--- src/rtl/vc_circular_buffer.sv ---
// Multi-VC router input buffer: one circular FIFO per virtual channel, registered
// single-port read, per-VC full/empty and hysteretic on/off credit back-pressure.
module vc_circular_buffer #(
  parameter int FLIT_W   = 32,
  parameter int NUM_VC   = 4,
  parameter int BUF_SIZE = 8,
  parameter int OFF_TH   = 6,
  parameter int ON_TH    = 3,
  localparam int VC_W    = (NUM_VC > 1) ? $clog2(NUM_VC) : 1,
  localparam int PTR_W   = $clog2(BUF_SIZE),
  localparam int CNT_W   = PTR_W + 1
) (
  input  logic              clk,
  input  logic              rst,
  input  logic [FLIT_W-1:0] input_Data,
  input  logic              write_i,
  input  logic [VC_W-1:0]   write_vc_i,
  input  logic              read_i,
  input  logic [VC_W-1:0]   read_vc_i,
  output logic [FLIT_W-1:0] output_Data,
  output logic              output_valid,
  output logic [NUM_VC-1:0] buf_empty,
  output logic [NUM_VC-1:0] buf_full,
  output logic [NUM_VC-1:0] buf_On_Off,
  output logic              overflow_o,
  output logic              underflow_o
);

  logic [FLIT_W-1:0] mem [NUM_VC][BUF_SIZE];
  logic [PTR_W-1:0]  wr_ptr [NUM_VC];
  logic [PTR_W-1:0]  rd_ptr [NUM_VC];
  logic [CNT_W-1:0]  count [NUM_VC];
  logic [CNT_W-1:0]  count_nxt [NUM_VC];
  logic [NUM_VC-1:0] wr_sel, rd_sel, on_off;
  logic [FLIT_W-1:0] rd_data_p0;
  logic              wr_any, rd_any;

  // Stage 0: accept decisions. An index that matches no VC selects nothing, so
  // out-of-range requests fall through to the drop/ignore path.
  always_comb begin
    rd_sel     = '0;
    wr_sel     = '0;
    rd_data_p0 = '0;
    for (int v = 0; v < NUM_VC; v++) begin
      if (read_i && (read_vc_i == VC_W'(v)) && (count[v] != '0)) begin
        rd_sel[v]  = 1'b1;
        rd_data_p0 = mem[v][rd_ptr[v]];
      end
    end
    // A full VC still takes a write when the same cycle frees one of its slots.
    for (int v = 0; v < NUM_VC; v++) begin
      if (write_i && (write_vc_i == VC_W'(v)) &&
          ((count[v] != CNT_W'(BUF_SIZE)) || rd_sel[v]))
        wr_sel[v] = 1'b1;
    end
    for (int v = 0; v < NUM_VC; v++) begin
      count_nxt[v] = count[v];
      case ({wr_sel[v], rd_sel[v]})
        2'b10:   count_nxt[v] = count[v] + 1'b1;
        2'b01:   count_nxt[v] = count[v] - 1'b1;
        default: count_nxt[v] = count[v];
      endcase
    end
  end

  assign wr_any = |wr_sel;
  assign rd_any = |rd_sel;

  always_comb begin
    buf_empty = '0;
    buf_full  = '0;
    for (int v = 0; v < NUM_VC; v++) begin
      buf_empty[v] = (count[v] == '0);
      buf_full[v]  = (count[v] == CNT_W'(BUF_SIZE));
    end
  end

  assign buf_On_Off = on_off;

  // Stage 1: pointer, occupancy, credit and output registers.
  always_ff @(posedge clk or posedge rst) begin
    if (rst) begin
      for (int v = 0; v < NUM_VC; v++) begin
        wr_ptr[v] <= '0;
        rd_ptr[v] <= '0;
        count[v]  <= '0;
      end
      on_off       <= '1;
      output_Data  <= '0;
      output_valid <= 1'b0;
      overflow_o   <= 1'b0;
      underflow_o  <= 1'b0;
    end else begin
      for (int v = 0; v < NUM_VC; v++) begin
        if (wr_sel[v]) wr_ptr[v] <= wr_ptr[v] + 1'b1;
        if (rd_sel[v]) rd_ptr[v] <= rd_ptr[v] + 1'b1;
        count[v] <= count_nxt[v];
        // Hysteresis keeps the credit line from chattering around one threshold.
        if (on_off[v]) begin
          if (count_nxt[v] >= CNT_W'(OFF_TH)) on_off[v] <= 1'b0;
        end else begin
          if (count_nxt[v] <= CNT_W'(ON_TH)) on_off[v] <= 1'b1;
        end
      end
      output_valid <= rd_any;
      if (rd_any) output_Data <= rd_data_p0;
      if (write_i && !wr_any) overflow_o  <= 1'b1;
      if (read_i && !rd_any)  underflow_o <= 1'b1;
    end
  end

  always_ff @(posedge clk) begin
    for (int v = 0; v < NUM_VC; v++) begin
      if (wr_sel[v]) mem[v][wr_ptr[v]] <= input_Data;
    end
  end

endmodule

--- config.mk ---
export PLATFORM = ihp-sg13g2
export DESIGN_NAME = vc_circular_buffer
export DESIGN_NICKNAME = d
export VERILOG_FILES = /design/src/rtl/vc_circular_buffer.sv
export SDC_FILE = /design/constraint.sdc
export NUM_CORES = 1
export LEC_CHECK = 0
export BUFFER_PORTS_ARGS = -buffer_cell sg13g2_buf_2
export CAP_MARGIN = 40
export CORE_MARGIN = 20
export CORE_UTILIZATION = 60
export CTS_CLUSTER_SIZE = 7
export DETAILED_ROUTE_END_ITERATION = 10
export PLACE_DENSITY_LB_ADDON = 0.2
export SYNTH_ARGS = -nofsm -noshare
export SYNTH_HDL_FRONTEND = slang
export SYNTH_SLANG_ARGS = --single-unit
--- constraint.sdc ---
create_clock -name clk -period 3.15 [get_ports clk]
set_clock_uncertainty 0.1 [all_clocks]
set_input_delay 0.63 -clock clk [delete_from_list [all_inputs] [get_ports clk]]
set_output_delay 0.63 -clock clk [all_outputs]
set_load 0.01 [all_outputs]
Word-level counts from Yosys, hierarchy flattened
Memories as Yosys holds them, arrays and structs flattened.
Index checks and enable logic that the tools add are counted.
Word-level totals
  register bits: 79
  bits in writable memories: 1024
  input bits: 40
  output and inout bits: 47
  word-level logic and storage cells: 192
  memories: 1
Memories
  mem: words 4, width 256, rd ports 4, clocked after memory_dff 0, write ports 1, line 29  | logic [FLIT_W-1:0] mem [NUM_VC][BUF_SIZE];
Cells by class
  add/sub/neg operators: 16
  $lt $le $gt $ge: 20
  eq/ne operators: 22
  muxes and demuxes: 65
  bitwise operators: 8
  reductions and logical operators: 43
Operators with widths (count)
  2-to-1 mux 256 bit: 10
  OR reduction 256 bit: 3
  2-to-1 mux 32 bit: 16
  binary-select mux 32 bit (select 3 bit): 4
  demux 32 bit (select 3 bit): 4
  >= comparator 4 bit (second input constant): 8
  inverter 3 -> 4 bit: 8
  case mux 4 bit (2 select lines): 4
  adder 3 x 1 -> 3 bit (second input constant): 8
  2-to-1 mux 1 bit: 24
  logical AND 1 bit: 22
  adder 4 x 1 -> 4 bit (second input constant): 4
  equality test 2 bit (second input constant): 8
  equality test 4 bit (second input constant): 4
  >= comparator 4 x 3 -> 1 bit (second input constant): 4
  less-or-equal comparator 4 x 2 -> 1 bit (second input constant): 4
  logical NOT 4 bit: 4
  less-than comparator 4 x 1 -> 1 bit (second input constant): 4
  inequality test 4 bit (second input constant): 4
  nonzero test 4 bit: 4
  subtractor 4 x 1 -> 4 bit (second input constant): 4
  equality test 2 x 1 -> 1 bit (second input constant): 6
  OR reduction 4 bit: 2
  2-to-1 mux 2 bit: 3
  other kinds (3): 8

Longest topological paths before layout
Gate-level depths: netlist of the first run.
  depth after elaboration: 13
  gate-level depth with buffers: 12
  depth with buffers taken out: 6

Worst setup path before layout of the first run
Ideal clock, no wire load.
  path type: input port to flip-flop
  start: input port read_vc_i[1]
  end: memory mem[3][33] in the netlist's numbering
  library setup time: 0.118 ns
  arrival time: 1.733 ns
  data required time: 2.932 ns
  setup slack: 1.200 ns
  cell stages on the path: 12
  path buffers: 6
  cells stage by stage: buf_16 -> nand3_1 -> buf_8 -> nand4_1 -> and2_1 -> buf_8 -> and2_2 -> buf_8 -> nand3_1 -> buf_8 -> buf_16 -> mux2_1
Between the ends
  longest elaborated chain between the ends: 13
  elaborated cells between the ends (all ways): 47
  classes of those cells: eq/ne (3); mux (24); reduce/logical (20)
Ends and longest elaborated chain
  start: declaration: line 19  | input logic [VC_W-1:0] read_vc_i,
  equality test 2 x 1 -> 1 bit: line 45  | if (read_i && (read_vc_i == VC_W'(v)) && (count[v] != '0)) begin
  logical AND 1 bit (2 in a row): line 45
  2-to-1 mux 1 bit: line 45
  logical OR 1 bit: line 53  | ((count[v] != CNT_W'(BUF_SIZE)) || rd_sel[v]))
  logical AND 1 bit: line 52  | if (write_i && (write_vc_i == VC_W'(v)) &&
  2-to-1 mux 1 bit: line 52
  2-to-1 mux 1 bit: line 114  | if (wr_sel[v]) mem[v][wr_ptr[v]] <= input_Data;
  2-to-1 mux 256 bit (implied by the code): line 114
  OR reduction 256 bit (no line)
  2-to-1 mux 2 bit (no line) / 2-to-1 mux 256 bit (equally long branches) (3 in a row)
  end: declaration: line 29
Parallel ways exist; a longest one is shown, timed or not.

Final worst setup path of the first run
  start: register count[12] in the netlist's numbering
  end: memory mem[0][59] in the netlist's numbering
Between the ends
  longest elaborated chain between the ends: 11
  elaborated cells between the ends (all ways): 12
  classes of those cells: eq/ne (1); mux (7); reduce/logical (4)
Ends and longest elaborated chain
  start: declaration: line 32  | logic [CNT_W-1:0] count [NUM_VC];
  start signal: indexed assignment: line 97  | count[v] <= count_nxt[v];
  nonzero test 4 bit: line 45
  logical AND 1 bit: line 45
  2-to-1 mux 1 bit: line 45
  logical OR 1 bit *: line 53
  logical AND 1 bit *: line 52
  2-to-1 mux 1 bit *: line 52
  2-to-1 mux 1 bit *: line 114
  2-to-1 mux 256 bit (implied by the code) *: line 114
  2-to-1 mux 256 bit (no line) * (3 in a row)
Mark *: on every way between the ends. The rest lies on a longest branch, timed or not.

==> results.tsv, run 1 <==
stage	metric	value	unit
sta	setup_violations	0	
cells_and_area	antennaDiodeCount	0	
die	tap_cells	0	
sta	drv_slew	0	
route	wl_per_cell	36.9	um
critical_path	crit_fanout	8	
min_path	min_path_type	reg -> reg	
clock_tree	h-tree-depth	5	
global_route	grt_pass1_vias	31900	
sta	fanout_violations	1	
route	wl_metal2	88900	um
route	drt_iter0_drc	1347	
sta	setup-tns-final	0	ns
power_and_ir_drop	p_leak	3770	nW
sta	min_period	2.29	ns
route	routed_wl	173000	um
cells_and_area	fin_nets	4734	
clock_tree	clk_pin_slew_worst_paths	0.02	ns
cells_and_area	drive_gt1_share	9.07	%
die	io_pins	87	
die	floorplan.initialDensity	60.8	%
route	dr_total_vias	29100	
global_route	antenna_found_initial	0	
global_route	grt_usage	11.6	%
clock_tree	cts_post_setup_buffers_inserted	0	
yosys	ys_warn_count	1	
critical_path	required	3.34	ns
sta	hold_violations	0	
clock_tree	cts_tree	built	
sta	post-route-period-util	72.6	%
yosys	yosysUniqueCellTypes	44	
critical_path	crit_type	reg -> reg	
clock_tree	cts_buffers	207	
die	core_region_area	156000	um^2
sta	fmax	0.437	GHz
critical_path	slowest_stage	or3_1	
route	antenna_left	0	
yosys	netlist_instances	3320	
yosys	synth_flop_cell	dfrbpq_1	
placed_design	place_congestion	0.477	
critical_path	cp_slowest_stage_delay	0.47	ns
critical_path	cp-end-kind	flop	
sta	max_slew.worst_pin.slew	0.607	ns
cells_and_area	area_growth	16.1	%
die	core.rowCount	104	
die	die_area	192000	um^2
power_and_ir_drop	p_total	0.0575	W
route	remaining_drc_errors	0	
job	drv_cap	0	
clock_tree	postCtsHoldBufs	0	
route	avgViaCountPerCell	6.19	
clock_tree	clk_path_buf_depth	4	
route	metal3_length	82000	um
outcome	violations	fanout limit	
power_and_ir_drop	power_density	521	nW/um^2
die	die_w	438	um
critical_path	path_cells	buf_1 -> nand2b_1 -> nor3_1 -> a21oi_2 -> nand2b_2 -> or3_1 -> buf_1 -> mux2_1	
global_route	grt_start_max_net_pins	17	
critical_path	crit_top_cell	buf_1	
placed_design	port_buffers	86	
sta	maxSlewHeadroom	75.8	%
global_route	gr-total-overflow	0	
critical_path	arrival	2.48	ns
clock_tree	clkSinkCount	1103	
yosys	syn_avg_cell_area	28.6	um^2
yosys	seq_area_frac_synth	56.9	%
global_route	grt_pass1_wl	256000	um
clock_tree	cts.repair.resized	0	
route	drt_first_pass_iters	5	
placed_design	dp_hpwl	127000	um
route	dr_wl_metal4	2610	um
sta	rsz0062_at_grt	no	
outcome	status	finished with violations	
critical_path	start_kind	flop	
clock_tree	cts_root_buffer	buf_16	
clock_tree	clock_latency	0.41	ns
power_and_ir_drop	vdd_drop_max	6.27	mV
yosys	synthesis.area	95000	um^2
yosys	ys_seq_elements	1103	
die	die_h	438	um
==> state kept, by name, summed over array words and instances, names as in the netlist <==
register / count
mem: 1024
output_Data: 32
count: 16
rd_ptr: 12
wr_ptr: 12
buf_On_Off: 4
output_valid: 1
overflow_o: 1
underflow_o: 1
==> through the flow <==
| step | hold WS (ns) | std cells | cell area, um^2 | utilization [%] | worst slack [ns] |
|---|---|---|---|---|---|
| 2_1_floorplan | 0.186 | 4343 | 102000 | - | 0.841 |
| 3_3_place_gp | 0.179 | 4485 | 101000 | 64.5 | 0.521 |
| 3_5_place_dp | 0.177 | 4485 | 101000 | 64.5 | 0.488 |
| 4_1_cts | 0.184 | 4695 | 110000 | 70.6 | 0.779 |
| 5_1_grt | 0.195 | 4695 | 110000 | 70.6 | 0.583 |
| 6_report | 0.183 | 4695 | 110000 | 70.6 | 0.863 |
==> Yosys cell counts, types with 8 or more instances <==
master,n,area [um^2]
a21oi_1,15,136
buf_16,43,1950
buf_1,169,1230
mux2_1,1154,20900
buf_2,98,889
buf_4,48,697
nor3_1,13,118
nand3_1,24,218
buf_8,62,1460
mux4_1,256,9750
dfrbpq_1,1103,54000
nor2_1,17,123
a221oi_1,34,494
nor4_1,10,109
inv_1,55,299
nand2b_1,8,72.6
a22oi_1,67,727
nand2_1,17,123
o21ai_1,13,118
xnor2_1,33,479
==> layer usage <==
| layer | GRT usage (%) | part of all wire (%) |
|---|---|---|
| Metal2 | 27.0 | 51 |
| Metal5 | 0 | 0 |
| Metal3 | 20.0 | 47 |
| Metal4 | 0.144 | 1.5 |
==> worst max-delay path: cells and delay by family, from the launching register on <==
kind | cells | cell delay [ns]
buffers and inverters | 2 | 0.53
DFF | 1 | 0.19
and+or+nand+nor | 4 | 0.90
AOI/OAI and AO/OA | 1 | 0.20
muxes | 1 | 0.24
==> final cells by class <==
class / instances / area, um^2
clock buffer: 210 / 9500
fill: 6142 / 45900
inverter: 58 / 321
multi-input combinational: 1738 / 34400
sequential: 1103 / 54000
tie: 1024 / 7430
timing repair buffer: 562 / 4600
==> cell usage in the layout, fill, tap and decap left out, types with 3 or more instances in the layout <==
cell type | Yosys | routed
nor2b_1 | 6 | 6
mux4_1 | 256 | 256
mux2_2 | 4 | 4
or2_1 | 5 | 5
nand2b_1 | 8 | 8
or3_1 | 4 | 4
nand3b_1 | 7 | 7
nand2b_2 | 5 | 5
nor3_2 | 3 | 3
o21ai_1 | 13 | 13
a21oi_1 | 15 | 15
inv_2 | 3 | 3
nor4_1 | 10 | 10
buf_16 | 43 | 209
nor4_2 | 5 | 5
buf_8 | 62 | 8
nand2_1 | 17 | 17
mux2_1 | 1154 | 1154
nand4_1 | 7 | 7
buf_1 | 169 | 377
tiehi | 1 | 1024
and2_1 | 7 | 7
nor3_1 | 13 | 13
a22oi_1 | 67 | 67
nand3_1 | 24 | 24
nor2_1 | 17 | 17
buf_2 | 98 | 163
dfrbpq_1 | 1103 | 1103
inv_1 | 55 | 55
buf_4 | 48 | 15
xnor2_1 | 33 | 33
a21o_1 | 6 | 6
a221oi_1 | 34 | 34
xor2_1 | 3 | 3
==> where the power goes <==
group          internal [W]  switching, W
clock               0.00966       0.00449
sequential           0.0277       0.00256
combinational       0.00832       0.00472
==> logic make-up (layout without fill, tap and decap cells) <==
kind of cell,count (synthesis),after routing,share of synthesized area [%]
AO/OA/AOI/OAI,137,137,1.66
other,1,1024,0.00764
multiplexers,1414,1414,32.4
XOR/XNOR,36,36,0.550
AND/OR/NAND/NOR,151,151,1.62
flip-flops,1103,1103,56.9
buffers and inverters,478,830,6.89
==> final timing paths <==
path | from | to | slack (ns) | cells after the start
setup / recovery | count[12] | mem[0][59] | 0.86 | 8
hold / removal | underflow_o | underflow_o | 0.18 | 1
min in group asynchronous | rst | rd_ptr[5] | 0.72 | 2
max in group asynchronous | rst | output_Data[9] | 1.64 | 4
setup reg to reg | count[12] | mem[0][59] | 0.86 | 8
hold reg to reg | underflow_o | underflow_o | 0.18 | 1
Note: power is estimated with default switching activity, not from simulation.
==> inputs of run 2 (changes only) <==
==> constraint.sdc (replaced) <==
create_clock -name clk -period 2.35 [get_ports clk]
set_clock_uncertainty 0.1 [all_clocks]
set_input_delay 0.47 -clock clk [delete_from_list [all_inputs] [get_ports clk]]
set_output_delay 0.47 -clock clk [all_outputs]
set_load 0.01 [all_outputs]
==> results.tsv, run 2 (same netlist as run 1, synthesis figures left out) <==
stage	metric	value	unit
route	wl_per_cell	36.4	um
clock_tree	cts_post_setup_buffers_inserted	0	
sta	hold_slack	0.176	ns
cells_and_area	fin_nets	4787	
sta	setup_violations	0	
placed_design	dp_hpwl	128000	um
clock_tree	clkSinkCount	1103	
critical_path	arrival	2.15	ns
min_path	worstHoldStart	read_i	
power_and_ir_drop	combPwrFrac	23.0	%
power_and_ir_drop	power_density	694	nW/um^2
die	core_region_area	156000	um^2
sta	max_slew.worst_pin.slew	0.489	ns
cells_and_area	num-fill-cells	6097	
cells_and_area	final_cell_mix	mux2_1, dfrbpq_1, tiehi, buf_1, mux4_1	
global_route	grt_usage	11.5	%
clock_tree	clock_latency	0.41	ns
global_route	gr-total-overflow	0	
route	dr_wl_metal4	2540	um
cells_and_area	drive_gt1_share	10.7	%
global_route	grt_pass1_wl	255000	um
die	die_h	438	um
global_route	antenna_found_initial	0	
job	drv_cap	0	
critical_path	r2r_setup_slack	0.38	ns
critical_path	slowest_stage	nor4_1	
critical_path	path_cells	inv_1 -> nor4_1 -> a21oi_2 -> and2_1 -> nand3_1 -> buf_4 -> buf_2 -> mux2_1	
sta	rsz0062_at_grt	no	
critical_path	cp_slowest_stage_delay	0.29	ns
cells_and_area	antennaDiodeCount	0	
sta	fmax	0.509	GHz
route	drt_first_pass_iters	5	
critical_path	crit_fanout	8	
power_and_ir_drop	internal_power	0.0615	W
route	metal3_length	80600	um
power_and_ir_drop	p_switching	0.0158	W
route	drt_iter0_drc	1299	
sta	drv_slew	0	
sta	post-route-period-util	83.6	%
outcome	status	finished with violations	
global_route	grt_start_max_net_pins	17	
cells_and_area	area_growth	17.2	%
clock_tree	cts_tree	built	
clock_tree	cts_buffers	207	
sta	hold_violations	0	
die	die_w	438	um
die	io_pins	87	
route	routed_wl	173000	um
route	remaining_drc_errors	0	
min_path	min_path_type	in -> reg	
placed_design	port_buffers	86	
die	tap_cells	0	
power_and_ir_drop	pwr-share-seq	52.4	%
cells_and_area	final_common_cell	mux2_1	
die	core.rowCount	104	
route	avgViaCountPerCell	6.16	
critical_path	critPathBufInv	3	
clock_tree	cts_root_buffer	buf_16	
power_and_ir_drop	p_total	0.0773	W
outcome	violations	fanout limit	
min_path	whs_endpoint	underflow_o	
route	wl_metal2	89800	um
critical_path	crit_type	reg -> reg	
critical_path	start_kind	flop	
critical_path	r2r-end	mem[1][49]	
power_and_ir_drop	p_leak	3730	nW
critical_path	reg2reg_depth	8	
critical_path	cp_top_family	buffers and inverters	
critical_path	crit_start	count[11]	
power_and_ir_drop	p_clk_share	24.6	%
route	dr_total_vias	29200	
sta	fanout_violations	1	
power_and_ir_drop	vdd_drop_max	25.5	mV
power_and_ir_drop	swShare	20.5	%
critical_path	cp-end-kind	flop	
clock_tree	postCtsHoldBufs	0	
clock_tree	h-tree-depth	5	
critical_path	r2r_start	count[11]	
clock_tree	clk_pin_slew_worst_paths	0.02	ns
die	die_area	192000	um^2
cells_and_area	largest_register_ffs	1024	
clock_tree	clk_path_buf_depth	4	
die	floorplan.initialDensity	60.8	%
min_path	hold_path_depth	2	
sta	setup-tns-final	0	ns
placed_design	place_congestion	0.472	
route	antenna_left	0	
global_route	grt_pass1_vias	31900	
clock_tree	cts.repair.resized	0	
sta	min_period	1.97	ns
critical_path	required	2.53	ns
sta	maxSlewHeadroom	80.5	%
## run 2: cell types whose count changed in the layout (fill, tap and decap cells not counted), sizes merged
cell / previous run / this run
buf: 772 / 825
## run 2: how the worst max path moves through the flow
stage	to	cells after the start	slack, ns
after floorplan	buf_On_Off[0]	1	0.20
after global placement	mem[2][146]	9	0.23
after detailed placement	mem[0][16]	8	0.18
after CTS	mem[1][91]	8	0.33
after global routing	mem[1][49]	8	0.22
final	mem[1][49]	8	0.38
## run 2: worst reg2reg max path: stages, from the launching register on
cell and delay [ns]:
dfrbpq_1 0.23, inv_1 0.08, nor4_1 0.29, a21oi_2 0.25
and2_1 0.16, nand3_1 0.06, buf_4 0.20, buf_2 0.24
mux2_1 0.22
## run 2: layout make-up
type | count | area (um^2) | share of cell area, %
sequential | 1103 | 54000 | 48.5
multi-input combinational | 1738 | 34400 | 30.9
clock buffer | 210 | 9500 | 8.53
tie | 1024 | 7430 | 6.67
timing repair buffer | 615 | 5650 | 5.07
inverter | 58 | 321 | 0.288
## run 2: through the flow
stage | area [um^2] | cells | worst slack [ns] | utilization, %
2_1_floorplan | 102000 | 4343 | 0.201 | -
3_3_place_gp | 102000 | 4538 | 0.235 | 65.2
3_5_place_dp | 102000 | 4538 | 0.180 | 65.2
4_1_cts | 111000 | 4748 | 0.328 | 71.3
5_1_grt | 111000 | 4748 | 0.216 | 71.3
6_report | 111000 | 4748 | 0.385 | 71.3
## run 2: power groups by stage
stage	clock network (W)	logic (W)	registers [W]
after floorplan	0	0.0147	0.0391
after global placement	0	0.0174	0.0405
after detailed placement	0	0.0177	0.0407
after CTS	0.0190	0.0178	0.0405
after global routing	0.0197	0.0190	0.0411
final	0.0190	0.0178	0.0405
## run 2: metal layers
metal	GRT usage (%)	share of wire (%)	vias up
Metal2	27.1	52	13700
Metal4	0.0959	1.5	6
Metal1	-	-	15200
Metal5	0	0.0069	-
Metal3	19.6	47	362
==> inputs of run 3 (changes only) <==
--- a/config.mk
+++ b/config.mk
@@ -8,7 +8,7 @@
 export BUFFER_PORTS_ARGS = -buffer_cell sg13g2_buf_2
 export CAP_MARGIN = 40
 export CORE_MARGIN = 20
-export CORE_UTILIZATION = 60
+export CORE_UTILIZATION = 56
 export CTS_CLUSTER_SIZE = 7
 export DETAILED_ROUTE_END_ITERATION = 10
 export PLACE_DENSITY_LB_ADDON = 0.2
==> constraint.sdc (replaced) <==
create_clock -name clk -period 1.8 [get_ports clk]
set_clock_uncertainty 0.1 [all_clocks]
set_input_delay 0.36 -clock clk [delete_from_list [all_inputs] [get_ports clk]]
set_output_delay 0.36 -clock clk [all_outputs]
set_load 0.01 [all_outputs]
==> results.tsv, run 3 (same netlist as run 1, synthesis figures left out) <==
stage	metric	value	unit
critical_path	arrival	1.89	ns
sta	setup-tns-final	0	ns
cells_and_area	final_common_cell	mux2_1	
outcome	status	finished with violations	
sta	min_period	1.70	ns
clock_tree	clkSinkCount	1103	
power_and_ir_drop	p_leak	4360	nW
power_and_ir_drop	p_total	0.102	W
placed_design	port_buffers	86	
die	core_region_area	168000	um^2
route	remaining_drc_errors	0	
cells_and_area	fin_cells	4815	
global_route	gr-total-overflow	0	
sta	post-route-period-util	94.4	%
route	antenna_left	0	
placed_design	place_congestion	0.466	
route	dr_total_vias	29400	
clock_tree	clock_latency	0.41	ns
route	metal3_length	83400	um
die	die_area	204000	um^2
sta	max_slew.worst_pin.slew	0.357	ns
die	tap_cells	0	
critical_path	path_cells	inv_2 -> nand4_1 -> nand2_1 -> nor4_1 -> buf_4 -> buf_1 -> mux2_1	
clock_tree	clk_path_buf_depth	4	
power_and_ir_drop	power_density	889	nW/um^2
critical_path	crit_fanout	8	
job	drv_cap	0	
global_route	grt_usage	11.1	%
sta	setup_violations	0	
placed_design	dp_hpwl	132000	um
cells_and_area	antennaDiodeCount	0	
die	io_pins	87	
route	drt_first_pass_iters	5	
sta	rsz0062_at_grt	yes	
cells_and_area	largest_register_ffs	1024	
die	floorplan.initialDensity	56.6	%
cells_and_area	area_growth	20.3	%
cells_and_area	drive_gt1_share	13.6	%
placed_design	place_inst	4602	
critical_path	start_kind	flop	
sta	maxSlewHeadroom	85.7	%
outcome	violations	fanout limit	
power_and_ir_drop	vdd_drop_max	17.9	mV
die	die_w	452	um
global_route	grt_start_max_net_pins	17	
critical_path	slowest_stage	nor4_1	
sta	drv_slew	0	
min_path	min_path_type	in -> reg	
route	routed_wl	178000	um
global_route	grt_pass1_wl	259000	um
clock_tree	cts_root_buffer	buf_16	
sta	fmax	0.588	GHz
sta	fanout_violations	1	
route	avgViaCountPerCell	6.10	
route	drt_iter0_drc	1152	
critical_path	cp-end-kind	flop	
route	dr_wl_metal4	2340	um
cells_and_area	fin_nets	4854	
global_route	antenna_found_initial	2	
die	core.rowCount	108	
global_route	grt_pass1_vias	32000	
die	die_h	452	um
route	wl_metal2	91800	um
critical_path	crit_type	reg -> reg	
clock_tree	cts_tree	built	
cells_and_area	final_cell_mix	mux2_1, dfrbpq_1, tiehi, buf_1, mux4_1	
cells_and_area	num-fill-cells	6807	
critical_path	cp_slowest_stage_delay	0.31	ns
route	wl_per_cell	36.9	um
clock_tree	clk_pin_slew_worst_paths	0.02	ns
sta	hold_violations	0	
clock_tree	h-tree-depth	5	
clock_tree	cts_buffers	207	
critical_path	required	1.99	ns
run 3: changes by cell type in the layout (fill, tap and decap cells not counted):
cell	change
nor4_1	-3
buf_16	+25
nor4_2	+3
dfrbpq_1	-1
inv_1	-1
nor2_2	+2
buf_4	+48
buf_8	+66
buf_1	-75
nor2_1	-2
buf_2	+3
dfrbpq_2	+1
inv_2	+1
run 3: cell type report:
type | count | area, um^2 | area share (%)
inverter | 58 | 323 | 0.283
multi-input combinational | 1738 | 34500 | 30.2
sequential | 1103 | 54000 | 47.3
clock buffer | 210 | 9500 | 8.32
tie | 1024 | 7430 | 6.50
timing repair buffer | 682 | 8520 | 7.45
run 3: path summary, 6_finish.rpt:
| check | start | end | slack, ns | cells after the start |
|---|---|---|---|---|
| max | count[2] | mem[3][213] | 0.10 | 7 |
| min | input_Data[11] | mem[2][139] | 0.11 | 2 |
| max reg2reg | count[2] | mem[3][213] | 0.10 | 7 |
| min reg2reg | underflow_o | underflow_o | 0.19 | 1 |
| max in group asynchronous | rst | output_Data[12] | 0.92 | 4 |
| min in group asynchronous | rst | wr_ptr[10] | 0.32 | 3 |
run 3: critical path, delay by kind of cell (launching register included):
| kind | cells | cell delay (ns) |
|---|---|---|
| flops | 1 | 0.25 |
| simple gates | 3 | 0.52 |
| mux | 1 | 0.18 |
| buf+inv | 3 | 0.52 |
run 3: power by group:
group	internal, W	switching, W
logic	0.0154	0.00880
clock network	0.0169	0.00786
registers	0.0485	0.00421
run 3: layer usage:
layer / global-route usage, % / vias to the layer above / part of all wire (%)
Metal1: - / 15300 / -
Metal2: 26.0 / 13800 / 52
Metal3: 19.1 / 308 / 47
Metal4: 0.116 / 4 / 1.3
Metal5: 0 / - / 0.020
run 3: what timing repair did:
action                                  CTS  global route
endpoints found under the setup margin   63            18
pin swaps                                 0             4
cloned                                    0             0
resized for setup                         2             7
setup buffers                             0             3
hold buffers                              0             0
run 3: metrics by stage:
step / area (um^2) / setup WS, ns / utilization, % / hold WS (ns)
4_1_cts: 114000 / 0.0580 / 68.0 / 0.0248
3_3_place_gp: 105000 / -0.120 / 62.3 / 0.181
5_1_grt: 114000 / -0.0222 / 68.0 / 0.0281
3_5_place_dp: 105000 / -0.172 / 62.3 / 0.183
6_report: 114000 / 0.101 / 68.0 / 0.105
2_1_floorplan: 102000 / 0.120 / - / 0.186
